This run uses the IHP SG13G2 PDK with a modified .lib file. The gates' delay, capacitance and power values were changed, so the results differ from those of the original IHP SG13G2. The other PDK files (.lef, .gds, wire RC) are unchanged.

<file path="src/rtl/vga_timing_pkg.sv">
// Shared timing constants, coordinate type and window helper for the 640x480@60
// display timing generator.
package vga_timing_pkg;

    localparam int H_VISIBLE_DEF = 640;
    localparam int H_FP_DEF      = 16;
    localparam int H_SYNC_DEF    = 96;
    localparam int H_BP_DEF      = 48;

    localparam int V_VISIBLE_DEF = 480;
    localparam int V_FP_DEF      = 10;
    localparam int V_SYNC_DEF    = 2;
    localparam int V_BP_DEF      = 33;

    localparam int H_TOTAL_DEF = H_VISIBLE_DEF + H_FP_DEF + H_SYNC_DEF + H_BP_DEF;
    localparam int V_TOTAL_DEF = V_VISIBLE_DEF + V_FP_DEF + V_SYNC_DEF + V_BP_DEF;

    localparam int COORD_W   = 10;
    localparam int COORD_MAX = 1 << COORD_W;

    typedef logic [COORD_W-1:0] coord_t;

    localparam logic SYNC_ACTIVE_DEF = 1'b0;

    // Half-open window test done in int so an end bound of 1024 still works.
    function automatic logic in_window(input int c, input int lo, input int hi);
        return (c >= lo) && (c < hi);
    endfunction

endpackage

</file>
<file path="src/rtl/mod_counter.sv">
// Modulo-N up-counter with enable; exposes the next value so callers can
// register decodes that line up with the count itself.
module mod_counter #(
    parameter int WIDTH   = 10,
    parameter int MODULUS = 800,
    parameter int RST_VAL = MODULUS - 1
) (
    input  logic             clk,
    input  logic             rst,
    input  logic             en,
    output logic [WIDTH-1:0] count,
    output logic [WIDTH-1:0] count_nxt,
    output logic             wrap
);

    localparam logic [WIDTH-1:0] LAST  = WIDTH'(MODULUS - 1);
    localparam logic [WIDTH-1:0] RSTV  = WIDTH'(RST_VAL);

    logic [WIDTH-1:0] count_q;
    logic [WIDTH-1:0] count_d;
    logic             wrap_d;

    always_comb begin
        wrap_d  = en && (count_q == LAST);
        count_d = count_q;
        if (wrap_d) begin
            count_d = '0;
        end else if (en) begin
            count_d = count_q + WIDTH'(1);
        end
    end

    always_ff @(posedge clk or posedge rst) begin
        if (rst) begin
            count_q <= RSTV;
        end else begin
            count_q <= count_d;
        end
    end

    assign count     = count_q;
    assign count_nxt = count_d;
    assign wrap      = wrap_d;

endmodule

</file>
<file path="src/rtl/vga_sync.sv">
// Display timing generator: two cascaded modulo counters plus registered
// sync/blank decode and line/frame start pulses, all advanced by pix_en.
module vga_sync
    import vga_timing_pkg::*;
#(
    parameter int   H_VISIBLE   = H_VISIBLE_DEF,
    parameter int   H_FP        = H_FP_DEF,
    parameter int   H_SYNC      = H_SYNC_DEF,
    parameter int   H_BP        = H_BP_DEF,
    parameter int   V_VISIBLE   = V_VISIBLE_DEF,
    parameter int   V_FP        = V_FP_DEF,
    parameter int   V_SYNC      = V_SYNC_DEF,
    parameter int   V_BP        = V_BP_DEF,
    parameter logic SYNC_ACTIVE = SYNC_ACTIVE_DEF
) (
    input  logic               clk,
    input  logic               rst,
    input  logic               pix_en,
    output logic               hsync,
    output logic               vsync,
    output logic               video_on,
    output logic [COORD_W-1:0] pixel_x,
    output logic [COORD_W-1:0] pixel_y,
    output logic               line_start,
    output logic               frame_start
);

    localparam int H_TOTAL = H_VISIBLE + H_FP + H_SYNC + H_BP;
    localparam int V_TOTAL = V_VISIBLE + V_FP + V_SYNC + V_BP;

    localparam int HS_LO = H_VISIBLE + H_FP;
    localparam int HS_HI = H_VISIBLE + H_FP + H_SYNC;
    localparam int VS_LO = V_VISIBLE + V_FP;
    localparam int VS_HI = V_VISIBLE + V_FP + V_SYNC;

    if (H_TOTAL > COORD_MAX || V_TOTAL > COORD_MAX) begin : g_bad_timing
        $error("vga_sync: H_TOTAL and V_TOTAL must not exceed 1024");
    end

    coord_t h_cnt, h_nxt, v_cnt, v_nxt;
    logic   h_wrap, v_wrap;

    mod_counter #(
        .WIDTH   (COORD_W),
        .MODULUS (H_TOTAL),
        .RST_VAL (H_TOTAL - 1)
    ) u_h_cnt (
        .clk       (clk),
        .rst       (rst),
        .en        (pix_en),
        .count     (h_cnt),
        .count_nxt (h_nxt),
        .wrap      (h_wrap)
    );

    mod_counter #(
        .WIDTH   (COORD_W),
        .MODULUS (V_TOTAL),
        .RST_VAL (V_TOTAL - 1)
    ) u_v_cnt (
        .clk       (clk),
        .rst       (rst),
        .en        (h_wrap),
        .count     (v_cnt),
        .count_nxt (v_nxt),
        .wrap      (v_wrap)
    );

    logic hsync_q, hsync_d;
    logic vsync_q, vsync_d;
    logic video_on_q, video_on_d;
    logic line_start_q, frame_start_q;

    // Decode the counters' next values so sync, blank and coordinates change together.
    always_comb begin
        hsync_d    = in_window(int'(h_nxt), HS_LO, HS_HI) ? SYNC_ACTIVE : ~SYNC_ACTIVE;
        vsync_d    = in_window(int'(v_nxt), VS_LO, VS_HI) ? SYNC_ACTIVE : ~SYNC_ACTIVE;
        video_on_d = (int'(h_nxt) < H_VISIBLE) && (int'(v_nxt) < V_VISIBLE);
    end

    always_ff @(posedge clk or posedge rst) begin
        if (rst) begin
            hsync_q       <= ~SYNC_ACTIVE;
            vsync_q       <= ~SYNC_ACTIVE;
            video_on_q    <= 1'b0;
            line_start_q  <= 1'b0;
            frame_start_q <= 1'b0;
        end else begin
            hsync_q       <= hsync_d;
            vsync_q       <= vsync_d;
            video_on_q    <= video_on_d;
            line_start_q  <= h_wrap;
            frame_start_q <= v_wrap;
        end
    end

    assign hsync       = hsync_q;
    assign vsync       = vsync_q;
    assign video_on    = video_on_q;
    assign pixel_x     = h_cnt;
    assign pixel_y     = v_cnt;
    assign line_start  = line_start_q;
    assign frame_start = frame_start_q;

endmodule

</file>
<file path="config.mk">
export PLATFORM = ihp-sg13g2
export DESIGN_NAME = vga_sync
export DESIGN_NICKNAME = d
export VERILOG_FILES = /design/src/rtl/vga_timing_pkg.sv /design/src/rtl/mod_counter.sv /design/src/rtl/vga_sync.sv
export SDC_FILE = /design/constraint.sdc
export NUM_CORES = 1
export LEC_CHECK = 0
export BUFFER_PORTS_ARGS = -buffer_cell sg13g2_buf_4
export CAP_MARGIN = 40
export CORE_ASPECT_RATIO = 0.6
export CORE_MARGIN = 17
export CORE_UTILIZATION = 34
export DETAILED_ROUTE_END_ITERATION = 16
export LIB_FILES = /design/modified/sg13g2_stdcell_typ_1p20V_25C.lib
export PLACE_DENSITY = 0.58
export SLEW_MARGIN = 20
export SYNTH_ARGS = -nofsm -noshare
export SYNTH_HDL_FRONTEND = slang
export SYNTH_SLANG_ARGS = --single-unit
</file>
<file path="constraint.sdc">
create_clock -name clk -period 0.89 [get_ports clk]
set_input_delay 0.1335 -clock clk [delete_from_list [all_inputs] [get_ports clk]]
set_output_delay 0.1335 -clock clk [all_outputs]
set_load 0.01 [all_outputs]
</file>
<file path="ihp-sg13g2_excerpts/config.mk">
# Some lines of ihp-sg13g2/config.mk
# A value set with ?= is a default, which the design's own settings replace.
export DONT_USE_CELLS += \
sg13g2_lgcp_1 \
sg13g2_sighold \
sg13g2_slgcp_1 \
sg13g2_dfrbp_2
export IO_PLACER_V ?= Metal2
export IO_PLACER_H ?= Metal3
export CORE_MARGIN ?= 17.5
export PLACE_DENSITY ?= 0.65
export MIN_ROUTING_LAYER    ?= Metal2
export MAX_ROUTING_LAYER    ?= Metal5
</file>
<file path="ihp-sg13g2_excerpts/tech.lef">
# Some lines of ihp-sg13g2/lef/sg13g2_tech.lef
LAYER Metal1
  TYPE ROUTING ;
  DIRECTION HORIZONTAL ;
  PITCH 0.42 ;
  WIDTH 0.16 ;
END Metal1
LAYER Metal2
  TYPE ROUTING ;
  DIRECTION VERTICAL ;
  PITCH 0.48 ;
  WIDTH 0.20 ;
END Metal2
LAYER Metal3
  TYPE ROUTING ;
  DIRECTION HORIZONTAL ;
  PITCH 0.42 ;
  WIDTH 0.20 ;
END Metal3
LAYER Metal4
  TYPE ROUTING ;
  DIRECTION VERTICAL ;
  PITCH 0.48 ;
  WIDTH 0.20 ;
END Metal4
LAYER Metal5
  TYPE ROUTING ;
  DIRECTION HORIZONTAL ;
  PITCH 0.42 ;
  WIDTH 0.20 ;
END Metal5
# Some lines of ihp-sg13g2/lef/sg13g2_stdcell.lef
SITE CoreSite
  CLASS CORE ;
  SIZE 0.48 BY 3.78 ;
END CoreSite
</file>
<file path="ihp-sg13g2_excerpts/setRC.tcl">
# Some lines of ihp-sg13g2/setRC.tcl
# Resistance in kohm and capacitance in pF, per um of wire. Final timing uses extracted values instead.
set_layer_rc -layer Metal2 -resistance 2.53519E-03 -capacitance 1.69121E-04
set_layer_rc -layer Metal3 -resistance 1.54329E-03 -capacitance 1.82832E-04
set_layer_rc -layer Metal4 -resistance 6.31424E-04 -capacitance 1.66454E-04
set_layer_rc -layer Metal5 -resistance 6.84051E-04 -capacitance 8.57431E-05
set_wire_rc -signal -resistance 2.07259E-03 -capacitance 1.73072E-04
set_wire_rc -clock -resistance 2.48603E-03 -capacitance 1.44812E-04
</file>
<file path="ihp-sg13g2_excerpts/modified/cells.lib">
/* modified .lib: these are not the original PDK's values */
/* An excerpt, not the whole library; the values are the modified ones that the flow read. Cells:
   for some kinds of gate, the type with the most instances after synthesis (run 1). Some cells of
   the worst setup path after layout (run 1) are included. Some of that path's arcs have their delay
   table, with only the index points near the path's slews and loads. Of an arc's conditions, only
   those that set its delay on the path are kept. Further tables are examples, with their first few
   index points only. Everything else is left out. */
/* /design/modified/sg13g2_stdcell_typ_1p20V_25C.lib (modified) */
library (sg13g2_stdcell_typ_1p20V_25C) {
  delay_model : table_lookup;
  capacitive_load_unit (1,pf);
  leakage_power_unit : "1pW";
  time_unit : "1ns";
  voltage_unit : "1V";
  input_threshold_pct_fall : 50;
  input_threshold_pct_rise : 50;
  nom_voltage : 1.2;
  output_threshold_pct_fall : 50;
  output_threshold_pct_rise : 50;
  slew_lower_threshold_pct_fall : 20;
  slew_lower_threshold_pct_rise : 20;
  slew_upper_threshold_pct_fall : 80;
  slew_upper_threshold_pct_rise : 80;
  power_lut_template (POWER_7x7ds1) {
    variable_1 : input_transition_time;
    variable_2 : total_output_net_capacitance;
  }
  lu_table_template (TIMING_DELAY_7x7ds1) {
    variable_1 : input_net_transition;
    variable_2 : total_output_net_capacitance;
  }
  power_lut_template (passive_POWER_7x1ds1) {
    variable_1 : input_transition_time;
  }
  cell (sg13g2_a21oi_1) {
    area : 9.072;
    cell_leakage_power : 194.611;
    pin (Y) {
      direction : "output";
      function : "!((A1*A2)+B1)";
      max_capacitance : 0.3;
      timing () {
        related_pin : "A1";
        timing_sense : negative_unate;
        timing_type : combinational;
        cell_rise (TIMING_DELAY_7x7ds1) {
          index_1 ("0.0186, 0.0966");
          index_2 ("0.001, 0.0234, 0.039");
          values ( \
            "0.027677, 0.105435, 0.158554", \
            "0.0428622, 0.124586, 0.177955" \
          );
        }
      }
    }
    pin (A1) {
      direction : "input";
      capacitance : 0.00424963;
      rise_capacitance : 0.00421015;
      fall_capacitance : 0.00428911;
    }
    pin (A2) {
      direction : "input";
      capacitance : 0.00429978;
      rise_capacitance : 0.00436511;
      fall_capacitance : 0.00423446;
    }
    pin (B1) {
      direction : "input";
      capacitance : 0.00405839;
      rise_capacitance : 0.00415781;
      fall_capacitance : 0.00395898;
    }
  }
  cell (sg13g2_and2_2) {
    area : 10.8864;
    pin (X) {
      direction : "output";
      function : "(A*B)";
      max_capacitance : 0.6;
      timing () {
        related_pin : "A";
        timing_sense : positive_unate;
        timing_type : combinational;
        cell_rise (TIMING_DELAY_7x7ds1) {
          index_1 ("0.0186, 0.0966");
          index_2 ("0.001, 0.0468");
          values ( \
            "0.0500692, 0.0975433", \
            "0.0722496, 0.120237" \
          );
        }
      }
    }
    pin (A) {
      direction : "input";
      capacitance : 0.00243709;
      rise_capacitance : 0.00244093;
      fall_capacitance : 0.00243324;
    }
    pin (B) {
      direction : "input";
      capacitance : 0.00245109;
      rise_capacitance : 0.00250695;
      fall_capacitance : 0.00239523;
    }
  }
  cell (sg13g2_and4_1) {
    area : 14.5152;
    cell_leakage_power : 165.581;
    pin (X) {
      direction : "output";
      function : "(A*B*C*D)";
      max_capacitance : 0.3;
    }
    pin (A) {
      direction : "input";
      capacitance : 0.00227498;
      rise_capacitance : 0.00226214;
      fall_capacitance : 0.00228781;
    }
    pin (B) {
      direction : "input";
      capacitance : 0.00239596;
      rise_capacitance : 0.00242905;
      fall_capacitance : 0.00236286;
    }
    pin (C) {
      direction : "input";
      capacitance : 0.00239154;
      rise_capacitance : 0.00243357;
      fall_capacitance : 0.00234951;
    }
    pin (D) {
      direction : "input";
      capacitance : 0.00239918;
      rise_capacitance : 0.00245028;
      fall_capacitance : 0.00234808;
    }
  }
  cell (sg13g2_buf_4) {
    area : 14.5152;
    cell_leakage_power : 485.79;
    pin (X) {
      direction : "output";
      function : "A";
      max_capacitance : 1.2;
      timing () {
        related_pin : "A";
        timing_sense : positive_unate;
        timing_type : combinational;
        cell_fall (TIMING_DELAY_7x7ds1) {
          index_1 ("0.0966, 0.174, 0.3294");
          index_2 ("0.001, 0.0936");
          values ( \
            "0.0698916, 0.115539", \
            "0.0871675, 0.134275", \
            "0.111751, 0.162249" \
          );
        }
      }
    }
    pin (A) {
      direction : "input";
      capacitance : 0.0053311;
      rise_capacitance : 0.00555725;
      fall_capacitance : 0.00510496;
    }
  }
  cell (sg13g2_dfrbpq_1) {
    area : 48.9888;
    cell_leakage_power : 678.986;
    pin (Q) {
      direction : "output";
      function : "IQ";
      max_capacitance : 0.3;
    }
    pin (CLK) {
      direction : "input";
      capacitance : 0.00332362;
      rise_capacitance : 0.00356322;
      fall_capacitance : 0.00304408;
      internal_power () {
        rise_power (passive_POWER_7x1ds1) {
          index_1 ("0.0186, 0.0966, 0.174");
          values ( \
            "0.0124829, 0.0120464, 0.0120762" \
          );
        }
      }
    }
    pin (D) {
      direction : "input";
      capacitance : 0.00170354;
      rise_capacitance : 0.00169144;
      fall_capacitance : 0.00171566;
    }
    pin (RESET_B) {
      direction : "input";
      capacitance : 0.00610399;
      rise_capacitance : 0.00611591;
      fall_capacitance : 0.00609406;
    }
    ff (IQ,IQN) {
      clear : "RESET_B'";
      clocked_on : "CLK";
      next_state : "D";
    }
  }
  cell (sg13g2_dfrbpq_2) {
    area : 50.8032;
    pin (Q) {
      direction : "output";
      function : "IQ";
      max_capacitance : 0.6;
      timing () {
        related_pin : "CLK";
        timing_sense : non_unate;
        timing_type : rising_edge;
        cell_fall (TIMING_DELAY_7x7ds1) {
          index_1 ("0.0186, 0.0966");
          index_2 ("0.001, 0.0468");
          values ( \
            "0.120093, 0.165002", \
            "0.147149, 0.192005" \
          );
        }
      }
    }
    pin (CLK) {
      direction : "input";
      capacitance : 0.00333487;
      rise_capacitance : 0.00357488;
      fall_capacitance : 0.00305485;
    }
    pin (D) {
      direction : "input";
      capacitance : 0.00170794;
      rise_capacitance : 0.001696;
      fall_capacitance : 0.00171989;
    }
    pin (RESET_B) {
      direction : "input";
      capacitance : 0.00615686;
      rise_capacitance : 0.0061693;
      fall_capacitance : 0.00614651;
    }
    ff (IQ,IQN) {
      clear : "RESET_B'";
      clocked_on : "CLK";
      next_state : "D";
    }
  }
  cell (sg13g2_inv_1) {
    area : 5.4432;
    cell_leakage_power : 119.076;
    pin (Y) {
      direction : "output";
      function : "!(A)";
      max_capacitance : 0.3;
    }
    pin (A) {
      direction : "input";
      capacitance : 0.00312552;
      rise_capacitance : 0.00318193;
      fall_capacitance : 0.00306912;
    }
  }
  cell (sg13g2_inv_8) {
    area : 18.144;
    pin (Y) {
      direction : "output";
      function : "!(A)";
      max_capacitance : 2.4;
      timing () {
        related_pin : "A";
        timing_sense : negative_unate;
        timing_type : combinational;
        cell_rise (TIMING_DELAY_7x7ds1) {
          index_1 ("0.0186, 0.0966");
          index_2 ("0.001, 0.1872, 0.312");
          values ( \
            "0.0143719, 0.0744726, 0.11271", \
            "0.0264436, 0.111773, 0.151558" \
          );
        }
      }
    }
    pin (A) {
      direction : "input";
      capacitance : 0.0244713;
      rise_capacitance : 0.0249088;
      fall_capacitance : 0.0240337;
    }
  }
  cell (sg13g2_mux2_1) {
    area : 18.144;
    cell_leakage_power : 362.118;
    pin (X) {
      direction : "output";
      function : "(!S*A0)+(S*A1)";
      max_capacitance : 0.3;
      timing () {
        related_pin : "A0";
        timing_sense : positive_unate;
        timing_type : combinational;
        cell_rise (TIMING_DELAY_7x7ds1) {
          index_1 ("0.0186, 0.0966, 0.174");
          index_2 ("0.001, 0.0234");
          values ( \
            "0.0645429, 0.122237", \
            "0.0935559, 0.151521", \
            "0.113299, 0.171994" \
          );
        }
      }
    }
    pin (A0) {
      direction : "input";
      capacitance : 0.00330885;
      rise_capacitance : 0.00335938;
      fall_capacitance : 0.00325832;
    }
    pin (A1) {
      direction : "input";
      capacitance : 0.00343269;
      rise_capacitance : 0.00348301;
      fall_capacitance : 0.00338236;
    }
    pin (S) {
      direction : "input";
      capacitance : 0.00600987;
      rise_capacitance : 0.00606494;
      fall_capacitance : 0.0059548;
    }
  }
  cell (sg13g2_nand2_1) {
    area : 7.2576;
    cell_leakage_power : 167.366;
    pin (Y) {
      direction : "output";
      function : "!(A*B)";
      max_capacitance : 0.3;
    }
    pin (A) {
      direction : "input";
      capacitance : 0.00383829;
      rise_capacitance : 0.00389376;
      fall_capacitance : 0.00378281;
    }
    pin (B) {
      direction : "input";
      capacitance : 0.0039609;
      rise_capacitance : 0.00411772;
      fall_capacitance : 0.00380407;
    }
  }
  cell (sg13g2_nand4_1) {
    area : 10.8864;
    pin (Y) {
      direction : "output";
      function : "!(A*B*C*D)";
      max_capacitance : 0.3;
      timing () {
        related_pin : "D";
        timing_sense : negative_unate;
        timing_type : combinational;
        cell_fall (TIMING_DELAY_7x7ds1) {
          index_1 ("0.0186, 0.0966, 0.174");
          index_2 ("0.001, 0.0234");
          values ( \
            "0.0746607, 0.234801", \
            "0.0979146, 0.260987", \
            "0.11385, 0.282092" \
          );
        }
      }
    }
    pin (A) {
      direction : "input";
      capacitance : 0.00381847;
      rise_capacitance : 0.00386029;
      fall_capacitance : 0.00377664;
    }
    pin (B) {
      direction : "input";
      capacitance : 0.00400375;
      rise_capacitance : 0.00413228;
      fall_capacitance : 0.00387521;
    }
    pin (C) {
      direction : "input";
      capacitance : 0.00402866;
      rise_capacitance : 0.0041741;
      fall_capacitance : 0.00388323;
    }
    pin (D) {
      direction : "input";
      capacitance : 0.00398912;
      rise_capacitance : 0.00415129;
      fall_capacitance : 0.00382697;
    }
  }
  cell (sg13g2_nor2_1) {
    area : 7.2576;
    cell_leakage_power : 157.555;
    pin (Y) {
      direction : "output";
      function : "!(A+B)";
      max_capacitance : 0.3;
    }
    pin (A) {
      direction : "input";
      capacitance : 0.00307109;
      rise_capacitance : 0.0030423;
      fall_capacitance : 0.00309987;
    }
    pin (B) {
      direction : "input";
      capacitance : 0.00294825;
      rise_capacitance : 0.0030227;
      fall_capacitance : 0.00287379;
    }
  }
  cell (sg13g2_nor4_2) {
    area : 21.7728;
    pin (Y) {
      direction : "output";
      function : "!(A+B+C+D)";
      max_capacitance : 0.6;
      timing () {
        related_pin : "A";
        timing_sense : negative_unate;
        timing_type : combinational;
        cell_rise (TIMING_DELAY_7x7ds1) {
          index_1 ("0.0186, 0.0966");
          index_2 ("0.001, 0.0468");
          values ( \
            "0.0911873, 0.316613", \
            "0.112061, 0.337938" \
          );
        }
      }
    }
    pin (A) {
      direction : "input";
      capacitance : 0.00581647;
      rise_capacitance : 0.00574927;
      fall_capacitance : 0.00588365;
    }
    pin (B) {
      direction : "input";
      capacitance : 0.00577433;
      rise_capacitance : 0.00575681;
      fall_capacitance : 0.00579185;
    }
    pin (C) {
      direction : "input";
      capacitance : 0.00572878;
      rise_capacitance : 0.00575715;
      fall_capacitance : 0.00570041;
    }
    pin (D) {
      direction : "input";
      capacitance : 0.00558931;
      rise_capacitance : 0.00577587;
      fall_capacitance : 0.00540275;
    }
  }
  cell (sg13g2_o21ai_1) {
    area : 9.072;
    cell_leakage_power : 265.944;
    pin (Y) {
      direction : "output";
      function : "!((A1+A2)*B1)";
      max_capacitance : 0.3;
      timing () {
        related_pin : "A1";
        timing_sense : negative_unate;
        timing_type : combinational;
        cell_rise (TIMING_DELAY_7x7ds1) {
          index_1 ("0.0186, 0.0966, 0.174");
          index_2 ("0.001, 0.0234");
          values ( \
            "0.0661731, 0.221391", \
            "0.0943948, 0.253472", \
            "0.112745, 0.280927" \
          );
        }
      }
      internal_power () {
        related_pin : "B1";
        rise_power (POWER_7x7ds1) {
          index_1 ("0.0186, 0.0966, 0.174");
          index_2 ("0.001, 0.0234, 0.039");
          values ( \
            "0.00222672, 0.00290197, 0.00289195", \
            "0.00202507, 0.00259164, 0.00264287", \
            "0.00222003, 0.00240144, 0.00258072" \
          );
        }
      }
    }
    pin (A1) {
      direction : "input";
      capacitance : 0.00340527;
      rise_capacitance : 0.00349882;
      fall_capacitance : 0.00331171;
    }
    pin (A2) {
      direction : "input";
      capacitance : 0.00337401;
      rise_capacitance : 0.00356282;
      fall_capacitance : 0.0031852;
    }
    pin (B1) {
      direction : "input";
      capacitance : 0.00324173;
      rise_capacitance : 0.00333262;
      fall_capacitance : 0.00315084;
    }
  }
  cell (sg13g2_or2_1) {
    area : 9.072;
    cell_leakage_power : 130.98;
    pin (X) {
      direction : "output";
      function : "(A+B)";
      max_capacitance : 0.3;
      timing () {
        related_pin : "A";
        timing_sense : positive_unate;
        timing_type : combinational;
        cell_rise (TIMING_DELAY_7x7ds1) {
          index_1 ("0.0186, 0.0966");
          index_2 ("0.001, 0.0234");
          values ( \
            "0.049039, 0.106437", \
            "0.0813714, 0.139224" \
          );
        }
      }
    }
    pin (A) {
      direction : "input";
      capacitance : 0.00254281;
      rise_capacitance : 0.00253308;
      fall_capacitance : 0.00255254;
    }
    pin (B) {
      direction : "input";
      capacitance : 0.00236603;
      rise_capacitance : 0.00241943;
      fall_capacitance : 0.00231263;
    }
  }
  cell (sg13g2_xnor2_1) {
    area : 14.5152;
    cell_leakage_power : 346.685;
    pin (Y) {
      direction : "output";
      function : "!(A^B)";
      max_capacitance : 0.3;
      timing () {
        related_pin : "B";
        timing_sense : positive_unate;
        timing_type : combinational;
        when : "A";
        cell_fall (TIMING_DELAY_7x7ds1) {
          index_1 ("0.0966, 0.174, 0.3294");
          index_2 ("0.001, 0.0234");
          values ( \
            "0.117473, 0.223312", \
            "0.140965, 0.248112", \
            "0.174647, 0.284776" \
          );
        }
      }
      internal_power () {
        related_pin : "B";
        rise_power (POWER_7x7ds1) {
          index_1 ("0.0186, 0.0966, 0.174");
          index_2 ("0.001, 0.0234, 0.039");
          values ( \
            "0.00946605, 0.0094267, 0.00921194", \
            "0.00906479, 0.00925239, 0.0092068", \
            "0.00907143, 0.00926898, 0.00920354" \
          );
        }
      }
    }
    pin (A) {
      direction : "input";
      capacitance : 0.00663371;
      rise_capacitance : 0.00667288;
      fall_capacitance : 0.00659455;
    }
    pin (B) {
      direction : "input";
      capacitance : 0.00600421;
      rise_capacitance : 0.00602934;
      fall_capacitance : 0.00597907;
    }
  }
}
</file>
Results with the modified .lib:
# Use of the excerpt's cells after synthesis (run 1)
# synth_cells_by_type
cell_type	n	total_area_um2
dfrbpq_1	25	1224.7
inv_1	15	81.6
nor2_1	11	79.8
xnor2_1	10	145.2
o21ai_1	10	90.7
nand2_1	8	58.1
a21oi_1	7	63.5
and4_1	4	58.1
nand4_1	4	43.5
or2_1	2	18.1
nor4_2	1	21.8
inv_8	1	18.1
mux2_1	1	18.1
buf_4	1	14.5
and2_2	1	10.9
types not in the excerpt (11)	35	375.5
all cells	136	2322.4

# Slew, load and delay along the final worst setup path (run 1)
# Extracted parasitics: loads include the wires, and delays are computed at the effective capacitance, not at the whole load.
# layout_launch
path_type	register -> register
launch_clock_arrival_ns	0.1374
# layout_path_arcs
cell_type	pins	edge_in_out	input_wire_delay_ns	in_slew_ns	fanout	output_load_pF	cell_delay_ns	t_out_ns
dfrbpq_2	CLK -> Q	rise -> fall	0.0000	0.0351	2	0.0111	0.1357	0.2731
nor4_2	A -> Y	fall -> rise	0.0001	0.0220	2	0.0091	0.1321	0.4053
nand4_1	A -> Y	rise -> fall	0.0001	0.1111	1	0.0061	0.1171	0.5224
buf_4	A -> X	fall -> fall	0.0000	0.1010	5	0.0458	0.0928	0.6152
inv_8	A -> Y	fall -> rise	0.0004	0.0351	2	0.0160	0.0222	0.6378
and2_2	A -> X	rise -> rise	0.0001	0.0164	3	0.0165	0.0654	0.7032
nand4_1	D -> Y	rise -> fall	0.0002	0.0309	1	0.0069	0.1208	0.8242
xnor2_1	B -> Y	fall -> fall	0.0001	0.1094	1	0.0024	0.1280	0.9523
# layout_path_end
arrival_time_ns	0.9523
t_required_ns	0.9469
setup_slack_ns	-0.0054

Results with the modified .lib:
==> results of run 1 <==
metrics by stage:
stage | TNS [ns] | cell area, µm² | setup slack (ns) | power (µW) | hold slack (ns)
4_1_cts | -0.0130 | 3130 | -0.0130 | 3620 | 0.182
3_3_place_gp | -0.0375 | 3010 | -0.0253 | 2930 | 0.249
5_1_grt | -0.370 | 3210 | -0.0652 | 3770 | 0.199
6_report | -0.00536 | 3210 | -0.00536 | 3630 | 0.188
3_5_place_dp | -0.178 | 3010 | -0.0438 | 2950 | 0.252
2_1_floorplan | -0.0180 | 2330 | -0.0180 | 2440 | 0.208
cell type report:
type                       count  area share
inverter                      16      0.0311
sequential                    25       0.384
timing repair buffer          70       0.232
multi-input combinational     94       0.324
clock buffer                   8      0.0294
power by group through the flow:
| stage | Sequential, µW | Clock, µW | Combinational [µW] |
|---|---|---|---|
| 2_1_floorplan | 2100 | 0 | 338 |
| 3_3_place_gp | 2040 | 0 | 895 |
| 3_5_place_dp | 2040 | 0 | 906 |
| 4_1_cts | 2020 | 684 | 915 |
| 5_1_grt | 2050 | 722 | 999 |
| 6_report | 2030 | 671 | 925 |
worst max-delay path, stage by stage (launching register included):
cell and delay (ns):
sg13g2_dfrbpq_2 0.14, sg13g2_nor4_2 0.13, sg13g2_nand4_1 0.12, sg13g2_buf_4 0.09, sg13g2_inv_8 0.02, sg13g2_and2_2 0.07, sg13g2_nand4_1 0.12, sg13g2_xnor2_1 0.13
what timing repair did:
action,CTS,global route
setup buffers,1,5
setup endpoints to repair,9,9
gates cloned,0,0
pin swaps,4,6
resized for setup,3,7
path summary, 6_finish.rpt:
kind                                    endpoint  slack (ns)             start
max in group asynchronous       u_v_cnt.count[4]        0.47               rst
min in group asynchronous       u_h_cnt.count[0]        0.27               rst
worst max-delay path            u_v_cnt.count[8]      -0.005  u_h_cnt.count[3]
worst min-delay path            u_h_cnt.count[0]        0.19            pix_en
worst max register to register  u_v_cnt.count[8]      -0.005  u_h_cnt.count[3]
worst min register to register  u_v_cnt.count[6]        0.27  u_v_cnt.count[6]
cell families (layout without fill, tap and decap cells):
group / after synthesis / after routing / share of synthesized area
AOI/OAI and AO/OA: 21 / 21 / 0.0875
xor gates and xnor gates: 12 / 12 / 0.0750
buffers and inverters: 17 / 94 / 0.0492
DFF: 25 / 25 / 0.527
muxes: 1 / 1 / 0.00781
and+or+nand+nor: 60 / 60 / 0.253
per-layer routing:
layer,vias up,wire (µm)
Metal5,-,0
Metal1,642,-
Metal2,552,2280
Metal3,17,2460
Metal4,0,126
sequential cells by signal, summed over array words and instances (netlist names):
register and count:
frame_start 1, hsync 1, line_start 1, u_h_cnt.count 10
u_v_cnt.count 10, video_on 1, vsync 1
layout by cell type, fill, tap and decap left out, types with 4 or more instances in the layout:
master,Yosys,routed
sg13g2_nor3_1,10,10
sg13g2_nand4_1,4,4
sg13g2_xnor2_1,10,10
sg13g2_buf_4,1,34
sg13g2_dfrbpq_1,25,21
sg13g2_nor4_2,1,5
sg13g2_o21ai_1,10,10
sg13g2_nand2b_1,4,4
sg13g2_nand2_1,8,6
sg13g2_inv_1,15,15
sg13g2_buf_2,0,5
sg13g2_nor2_1,11,10
sg13g2_and4_1,4,4
sg13g2_a21oi_1,7,7
sg13g2_dfrbpq_2,0,4
sg13g2_buf_1,0,38
==> results.tsv, run 1 <==
stage	metric	value	unit
global_routing	grt_antenna_before_repair	0	
cts	sink_count_of_the_clock_tree	25	
power_and_ir_drop	p_per_area	1130	mW/mm²
sta	count_of_endpoints_failing_setup_in_the_final_report	1	
yosys	postSynthNetCount	139	
power_and_ir_drop	sw_frac_of_total	0.207	
detailed_routing	detail_route.iter0.violations	30	
place	hpwlAfterDp	3880	µm
yosys	most_numerous_cell_types_in_the_synthesized_netlist	sg13g2_dfrbpq_1, sg13g2_inv_1, sg13g2_nor2_1	
hold_path	worstHoldPathCells	3	
layout	nFillCells	371	
worst_setup_path	critPathMaxFanout	5	
sta	final_critical_path_setup_slack	-0.00536	ns
floorplan	design.portCount	28	
yosys	synth.distinct_cells	26	
worst_setup_path	cp.required	0.95	ns
place	port_buffers	27	
sta	clock-skew-final	0.00625	ns
global_routing	grt_first_pass_wirelength	7600	µm
floorplan	placeableCoreArea	0.00642	mm²
global_routing	grt_overflow_total	0	
yosys	synth_top_flop_cell	sg13g2_dfrbpq_1	
layout	drive_gt1_frac	0.268	
global_routing	grt_use_total	0.0494	
sta	final_period_minus_worst_setup_slack	0.895	ns
yosys	synth_warnings	1	
run_status	violations	setup timing	
place	routabilityCongestion	0.487	
flow_run	drv.max_cap_violation_count	0	
yosys	netlist.area_leader.share	0.527	
yosys	synth.ff_latch_count	25	
worst_setup_path	critPathKind	reg -> reg	
detailed_routing	wire_per_inst	22.8	µm
global_routing	grt_use_metal4	0	
worst_setup_path	crit_arrival	0.95	ns
cts	count_of_hold_buffers_inserted_by_post_cts_repair	0	
worst_setup_path	critical_path.endpoint_type	flop	
sta	tightest_slew	0.154	ns
yosys	synthMostInstantiatedCell	sg13g2_dfrbpq_1	
power_and_ir_drop	power.switching	750	µW
power_and_ir_drop	internal_power	2880	µW
layout	areaGrowthSynthToFinish	38.1	%
floorplan	tap_cells	0	
yosys	seq_area_frac_synth	0.527	
sta	timing.final.max_slew_violations	0	
floorplan	initial_core_util	0.362	
layout	final_util	0.500	
power_and_ir_drop	cellLeakagePower	0.249	µW
yosys	post_synth_inst_count	136	
floorplan	die_area	0.0138	mm²
cts	tritoncts.num_buffers	5	
cts	ctsRootBufferMaster	sg13g2_buf_4	
power_and_ir_drop	power_frac_seq	0.560	
detailed_routing	detail_route.first_pass.iterations	4	
yosys	yosysTopAreaCell	sg13g2_dfrbpq_1	
sta	maxSlewHeadroom	0.939	
power_and_ir_drop	peakVddDrop	0.0116	V
global_routing	grt_start_max_net_pins	9	
global_routing	grt_most_used_layer	Metal2	
floorplan	num_rows	16	
sta	pins_over_their_fanout_limit	0	
cts	clk_path_buf_depth	2	
detailed_routing	detailroute.via_count	1211	
global_routing	metal3_usage	0.0925	
detailed_routing	post-route-drc-count	0	
floorplan	die-height	98.0	µm
yosys	netlist_area	0.00232	mm²
yosys	synthTopCellsByArea	sg13g2_dfrbpq_1, sg13g2_xnor2_1, sg13g2_nor3_1, sg13g2_o21ai_1, sg13g2_inv_1	
cts	tritoncts	built	
cts	worstSkewPairLatency	0.14	ns
global_routing	groute.layer.metal2.usage	0.106	
hold_path	min-delay-path-class	in -> reg	
power_and_ir_drop	combinationalPowerShare	0.255	
sta	setup_repair_after_global_routing_missed_its_margin	true	
yosys	avgSynthCellArea	17.1	µm²
layout	final_net_count	215	
detailed_routing	route.antenna.remaining_nets	0	
cts	worst_setup_hold_path_clk_slew	0.04	ns
detailed_routing	route.detailed.vias_per_inst	5.69	
worst_setup_path	critPathLaunchType	flop	
detailed_routing	postRouteWirelength	4870	µm
worst_setup_path	reg2reg_depth	7	
layout	multi_input_area	0.00104	mm²
layout	antennaDiodeCount	0	
sta	report.final.hold_viol_count	0	
sta	post_route_clock_period_utilization	1.01	
layout	final_cell_count_no_fill	213	
run_status	outcome	finished with violations	
layout	regArea	0.00123	mm²
sta	max_freq	1120	MHz
power_and_ir_drop	power.clock.fraction	0.185	
floorplan	floorplan.die.width	141	µm
place	placed_cells	199	
cts	cts_htree_levels	2	
global_routing	grt_pass1_vias	1262	
Note: power is estimated with default switching activity, not from simulation.
==> inputs of run 2 (changes only) <==
Settings changed: CORE_MARGIN 17 to unset.
Results with the modified .lib:
==> results.tsv, run 2 (synthesis results as in run 1) <==
stage	metric	value	unit	change
worst_setup_path	r2r_start	u_h_cnt.count[3]		
cts	ctsRootBufferMaster	sg13g2_buf_4		
worst_setup_path	cells_along_the_critical_path	nor4_2 -> nand4_1 -> buf_4 -> buf_1 -> a21o_1 -> o21ai_1 -> and4_1		
layout	drive_gt1_frac	0.292		+0.0243
power_and_ir_drop	p_per_area	1140	mW/mm²	+0.32%
sta	maxSlewHeadroom	0.907		-0.0311
detailed_routing	post-route-drc-count	0		unchanged
cts	worstSkewPairLatency	0.14	ns	about the same
worst_setup_path	r2r_setup_slack	-0.04	ns	-0.04 ns
cts	clk_path_buf_depth	2		unchanged
floorplan	placeableCoreArea	0.00642	mm²	unchanged
sta	post_route_clock_period_utilization	1.05		+0.0432
layout	final_net_count	211		-1.9%
floorplan	initial_core_util	0.362		unchanged
global_routing	grt_antenna_before_repair	0		unchanged
detailed_routing	postRouteWirelength	4970	µm	+2.2%
layout	most_common_library_cell_in_the_layout_ignoring_fill_and_taps	sg13g2_buf_4		
detailed_routing	route.detailed.vias_per_inst	5.73		+0.74%
floorplan	design.portCount	28		unchanged
detailed_routing	route.antenna.remaining_nets	0		unchanged
sta	pins_over_their_fanout_limit	0		unchanged
sta	count_of_endpoints_failing_setup_in_the_final_report	6		+5
cts	worst_setup_hold_path_clk_slew	0.04	ns	about the same
power_and_ir_drop	power.total	3650	µW	+0.43%
detailed_routing	wire_per_inst	23.8	µm	+4.1%
flow_run	drv.max_cap_violation_count	0		unchanged
cts	cts_htree_levels	2		unchanged
sta	max_freq	1070	MHz	-4.1%
layout	antennaDiodeCount	0		unchanged
sta	timing.final.max_slew_violations	0		unchanged
detailed_routing	detail_route.iter0.violations	47		+57%
power_and_ir_drop	cellLeakagePower	0.250	µW	+0.22%
layout	final_util	0.501		+0.000566
worst_setup_path	cp_slowest_stage_delay	0.14	ns	about the same
layout	areaGrowthSynthToFinish	38.3	%	
floorplan	die-height	99.0	µm	+1.0%
detailed_routing	detailroute.via_count	1197		-1.2%
worst_setup_path	reg2reg_depth	7		unchanged
worst_setup_path	cp.required	0.95	ns	about the same
place	port_buffers	27		unchanged
sta	tightest_slew	0.232	ns	+0.0781 ns
worst_setup_path	critical_path.endpoint_type	flop		
detailed_routing	detail_route.first_pass.iterations	4		unchanged
global_routing	grt_overflow_total	0		unchanged
worst_setup_path	setup.worst_path.end	vsync		
hold_path	min-delay-path-class	in -> reg		
sta	final_critical_path_setup_slack	-0.0438	ns	-0.0384 ns
run_status	violations	setup timing		
worst_setup_path	critPathMaxFanout	5		unchanged
worst_setup_path	crit_path_start	u_h_cnt.count[3]		
place	routabilityCongestion	0.488		+0.10%
worst_setup_path	crit-reg2reg-capture	vsync		
place	hpwlAfterDp	4020	µm	+3.7%
layout	layout.cells.most_common_list	sg13g2_buf_4, sg13g2_buf_1, sg13g2_dfrbpq_1		
cts	tritoncts	built		
sta	setup_repair_after_global_routing_missed_its_margin	true		
floorplan	floorplan.die.width	142	µm	+0.71%
cts	tritoncts.num_buffers	5		unchanged
sta	clock-skew-final	0.00354	ns	-0.00272 ns
worst_setup_path	crit_arrival	0.99	ns	+0.04 ns
power_and_ir_drop	peakVddDrop	0.0225	V	+93%
global_routing	grt_use_total	0.0499		+0.000455
floorplan	tap_cells	0		unchanged
worst_setup_path	critPathLaunchType	flop		
global_routing	grt_first_pass_wirelength	7600	µm	unchanged
sta	report.final.hold_viol_count	0		unchanged
worst_setup_path	critical-path-slowest-cell	sg13g2_dfrbpq_2		
worst_setup_path	critPathKind	reg -> reg		
cts	sink_count_of_the_clock_tree	25		unchanged
global_routing	grt_pass1_vias	1227		-2.8%
global_routing	grt_start_max_net_pins	9		unchanged
run_status	outcome	finished with violations		
floorplan	num_rows	16		unchanged
floorplan	die_area	0.0140	mm²	+1.7%
sta	final_period_minus_worst_setup_slack	0.934	ns	+0.0384 ns
[run 2: worst min-delay path by stage]
stage / to / depth (start not counted) / from / slack [ns]
finish: u_h_cnt.count[0] / 2 / pix_en / 0.12
global placement: u_v_cnt.count[0] / 1 / u_v_cnt.count[0] / 0.22
floorplan: u_h_cnt.count[0] / 1 / pix_en / 0.21
CTS: u_h_cnt.count[0] / 2 / pix_en / 0.11
global route: u_h_cnt.count[0] / 2 / pix_en / 0.11
detailed placement: u_v_cnt.count[3] / 2 / u_v_cnt.count[3] / 0.22
[run 2: critical path, delay by kind of cell, from the launching register on]
family	cells	cell delay, ns
buffers and inverters	2	0.14
DFF	1	0.14
and+or+nand+nor	3	0.37
AOI/OAI and AO/OA	2	0.19
[run 2: power breakdown]
group	internal [µW]	switching, µW
sequential	1960	82.4
clock	429	276
combinational	522	381
total	2910	739
[run 2: area by class of cell]
cell class	instances	area [µm²]
fillers	377	3200
flip-flops and latches	25	1230
multi-input cells	94	1050
repair buffers	66	729
clock buffers	8	99.8
inverters	16	99.8
[run 2: what timing repair did]
item                                   in CTS  in global routing
endpoints found under the hold margin       0                  0
hold buffers                                0                  0
pin swaps                                   4                  5
setup endpoints to repair                   9                 12
resized for setup                           1                 12
setup buffers                               1                  2
[run 2: through the flow]
step | hold WS (ns) | TNS (ns) | std cells | worst slack [ns] | instance area (µm²)
2_1_floorplan | 0.208 | -0.0180 | 136 | -0.0180 | 2330
3_3_place_gp | 0.222 | -0.110 | 198 | -0.0414 | 3000
3_5_place_dp | 0.220 | -0.191 | 198 | -0.0461 | 3000
4_1_cts | 0.112 | -0.113 | 207 | -0.0332 | 3110
5_1_grt | 0.106 | -0.892 | 209 | -0.119 | 3210
6_report | 0.119 | -0.121 | 209 | -0.0438 | 3210
[run 2: layer usage]
| layer | wire length (µm) | track usage |
|---|---|---|
| Metal2 | 2550 | 0.118 |
| Metal4 | 68 | 0 |
| Metal5 | 0 | 0 |
| Metal3 | 2350 | 0.0856 |
==> inputs of run 3 (changes only) <==
Settings changed: SYNTH_HIERARCHICAL set to 1.
Results with the modified .lib:
==> results.tsv, run 3 <==
stage	metric	value	unit	change
sta	max_freq	762	MHz	-29%
worst_setup_path	critPathLaunchType	flop		
cts	tritoncts.num_buffers	5		unchanged
floorplan	tap_cells	0		unchanged
detailed_routing	route.top_layer_used	Metal4		
floorplan	initial_core_util	0.355		-0.00706
yosys	netlist_area	0.00225	mm²	-3.3%
cts	worstSkewPairLatency	0.14	ns	about the same
detailed_routing	detail_route.first_pass.iterations	4		unchanged
layout	final_net_count	217		+2.8%
global_routing	grt_start_max_net_pins	9		unchanged
sta	pins_over_their_fanout_limit	0		unchanged
yosys	synth_warnings	5		+4
worst_setup_path	crit_arrival	1.37	ns	+0.38 ns
detailed_routing	wire_per_inst	22.0	µm	-7.7%
power_and_ir_drop	internal_power	3220	µW	+11%
place	hpwlAfterDp	3690	µm	-8.3%
sta	timing.final.max_slew_violations	0		unchanged
cts	ctsRootBufferMaster	sg13g2_buf_4		
sta	report.final.hold_viol_count	0		unchanged
worst_setup_path	critPathKind	reg -> reg		
sta	final_critical_path_setup_slack	-0.422	ns	-0.378 ns
power_and_ir_drop	cellLeakagePower	0.243	µW	-2.5%
flow_run	drv.max_cap_violation_count	0		unchanged
detailed_routing	post-route-drc-count	0		unchanged
layout	areaGrowthSynthToFinish	41.3	%	
power_and_ir_drop	peakVddDrop	0.0151	V	-33%
floorplan	floorplan.die.width	140	µm	-1.2%
floorplan	placeableCoreArea	0.00633	mm²	-1.4%
global_routing	grt_pass1_vias	1325		+8.0%
yosys	postSynthNetCount	131		-5.8%
floorplan	die-height	98.0	µm	-1.1%
worst_setup_path	reg2reg_depth	10		+3
worst_setup_path	r2r_setup_slack	-0.42	ns	-0.38 ns
yosys	post_synth_inst_count	128		-5.9%
global_routing	grt_first_pass_wirelength	8000	µm	+5.3%
hold_path	min-delay-path-class	in -> reg		
cts	sink_count_of_the_clock_tree	25		unchanged
place	routabilityCongestion	0.479		-1.7%
worst_setup_path	critical_path.endpoint_type	flop		
cts	cts_htree_levels	2		unchanged
run_status	violations	setup timing		
layout	most_common_library_cell_in_the_layout_ignoring_fill_and_taps	sg13g2_buf_1		
layout	layout.cells.most_common_list	sg13g2_buf_1, sg13g2_buf_4, sg13g2_dfrbpq_1		
floorplan	die_area	0.0137	mm²	-2.3%
detailed_routing	postRouteWirelength	4720	µm	-5.1%
sta	timing.hold.ws	0.184	ns	+0.0647 ns
power_and_ir_drop	power.switching	951	µW	+29%
detailed_routing	wl_metal4	189	µm	+180%
detailed_routing	detail_route.iter0.violations	59		+26%
cts	tritoncts	built		
place	dp_slack	-0.478	ns	-0.432 ns
layout	final_cell_count_no_fill	215		+2.9%
sta	count_of_endpoints_failing_setup_in_the_final_report	13		+7
place	port_buffers	27		unchanged
detailed_routing	route.detailed.vias_per_inst	5.48		-4.3%
global_routing	grt_use_total	0.0523		+0.00244
power_and_ir_drop	power_frac_seq	0.507		-0.052
worst_setup_path	cp.required	0.95	ns	about the same
sta	post_route_clock_period_utilization	1.47		+0.425
worst_setup_path	critPathMaxFanout	2		-3
floorplan	design.portCount	28		unchanged
cts	worst_setup_hold_path_clk_slew	0.04	ns	about the same
sta	setup_repair_after_global_routing_missed_its_margin	true		
run_status	outcome	finished with violations		
layout	nFillCells	368		-2.4%
power_and_ir_drop	combinationalPowerShare	0.331		+0.083
power_and_ir_drop	p_per_area	1310	mW/mm²	+16%
hold_path	worstHoldPathCells	3		+1
detailed_routing	detailroute.via_count	1178		-1.6%
sta	clock-skew-final	0.00396	ns	+0.000424 ns
sta	tightest_slew	0.199	ns	-0.0334 ns
detailed_routing	wl_metal2	2390	µm	-6.5%
floorplan	num_rows	16		unchanged
detailed_routing	metal3_wirelength	2140	µm	-8.8%
place	placed_cells	194		-2.0%
sta	maxSlewHeadroom	0.921		+0.0133
layout	drive_gt1_frac	0.251		-0.0407
power_and_ir_drop	sw_frac_of_total	0.228		+0.0251
detailed_routing	route.antenna.remaining_nets	0		unchanged
sta	final_period_minus_worst_setup_slack	1.31	ns	+0.378 ns
global_routing	grt_antenna_before_repair	0		unchanged
layout	antennaDiodeCount	0		unchanged
sta	final.setup.tns	-3.41	ns	-3.29 ns
cts	clk_path_buf_depth	2		unchanged
global_routing	grt_overflow_total	0		unchanged
power_and_ir_drop	power.clock.fraction	0.162		-0.031
yosys	avgSynthCellArea	17.5	µm²	+2.8%
-- run 3: worst paths after layout --
path                             startpoint                to
max                        u_h_cnt/count[3]             vsync
min                                  pix_en  u_h_cnt/count[0]
max reg2reg                u_h_cnt/count[3]             vsync
min reg2reg                u_h_cnt/count[3]  u_h_cnt/count[3]
max in group asynchronous               rst  u_h_cnt/count[1]
min in group asynchronous               rst  u_v_cnt/count[3]
-- run 3: timing repair --
action                     in CTS  in global routing
hold buffers                    0                  0
setup buffers                  26                  4
gates cloned                    0                  0
pin swaps                      14                 12
setup endpoints to repair      14                 19
resized for setup               9                  5
-- run 3: cell type report --
cell class	instances	area, µm²	share of cell area
timing repair buffer	80	786	0.248
sequential	25	1230	0.387
multi-input combinational	82	956	0.301
clock buffer	8	94.3	0.0297
inverter	20	111	0.0349
-- run 3: power by group through the flow --
stage / Clock (µW) / Sequential (µW) / Combinational (µW)
global placement: 0 / 2130 / 1300
CTS: 691 / 2120 / 1440
detailed placement: 0 / 2130 / 1310
finish: 675 / 2120 / 1380
floorplan: 0 / 2210 / 528
global route: 744 / 2130 / 1510
-- run 3: stage by stage --
stage / total power [µW] / cell area, µm² / utilization
3_5_place_dp: 3450 / 2930 / 0.463
2_1_floorplan: 2740 / 2260 / -
4_1_cts: 4240 / 3250 / 0.514
3_3_place_gp: 3430 / 2930 / 0.463
5_1_grt: 4390 / 3170 / 0.501
6_report: 4170 / 3170 / 0.501
-- run 3: worst max-delay path, cell delays in order, from the launching register on --
cell and delay (ns):
sg13g2_dfrbpq_2 0.14, sg13g2_nor2_2 0.06, sg13g2_nand3_1 0.11, sg13g2_nor4_2 0.12
sg13g2_nand3_1 0.15, sg13g2_buf_1 0.08, sg13g2_or2_1 0.11, sg13g2_nor3_2 0.07
sg13g2_xor2_1 0.18, sg13g2_and4_1 0.11, sg13g2_and4_1 0.08
-- run 3: layer usage --
metal / vias up / global-route usage
Metal3: 37 / 0.0853
Metal1: 614 / -
Metal4: 0 / 0
Metal2: 527 / 0.130
Metal5: - / 0
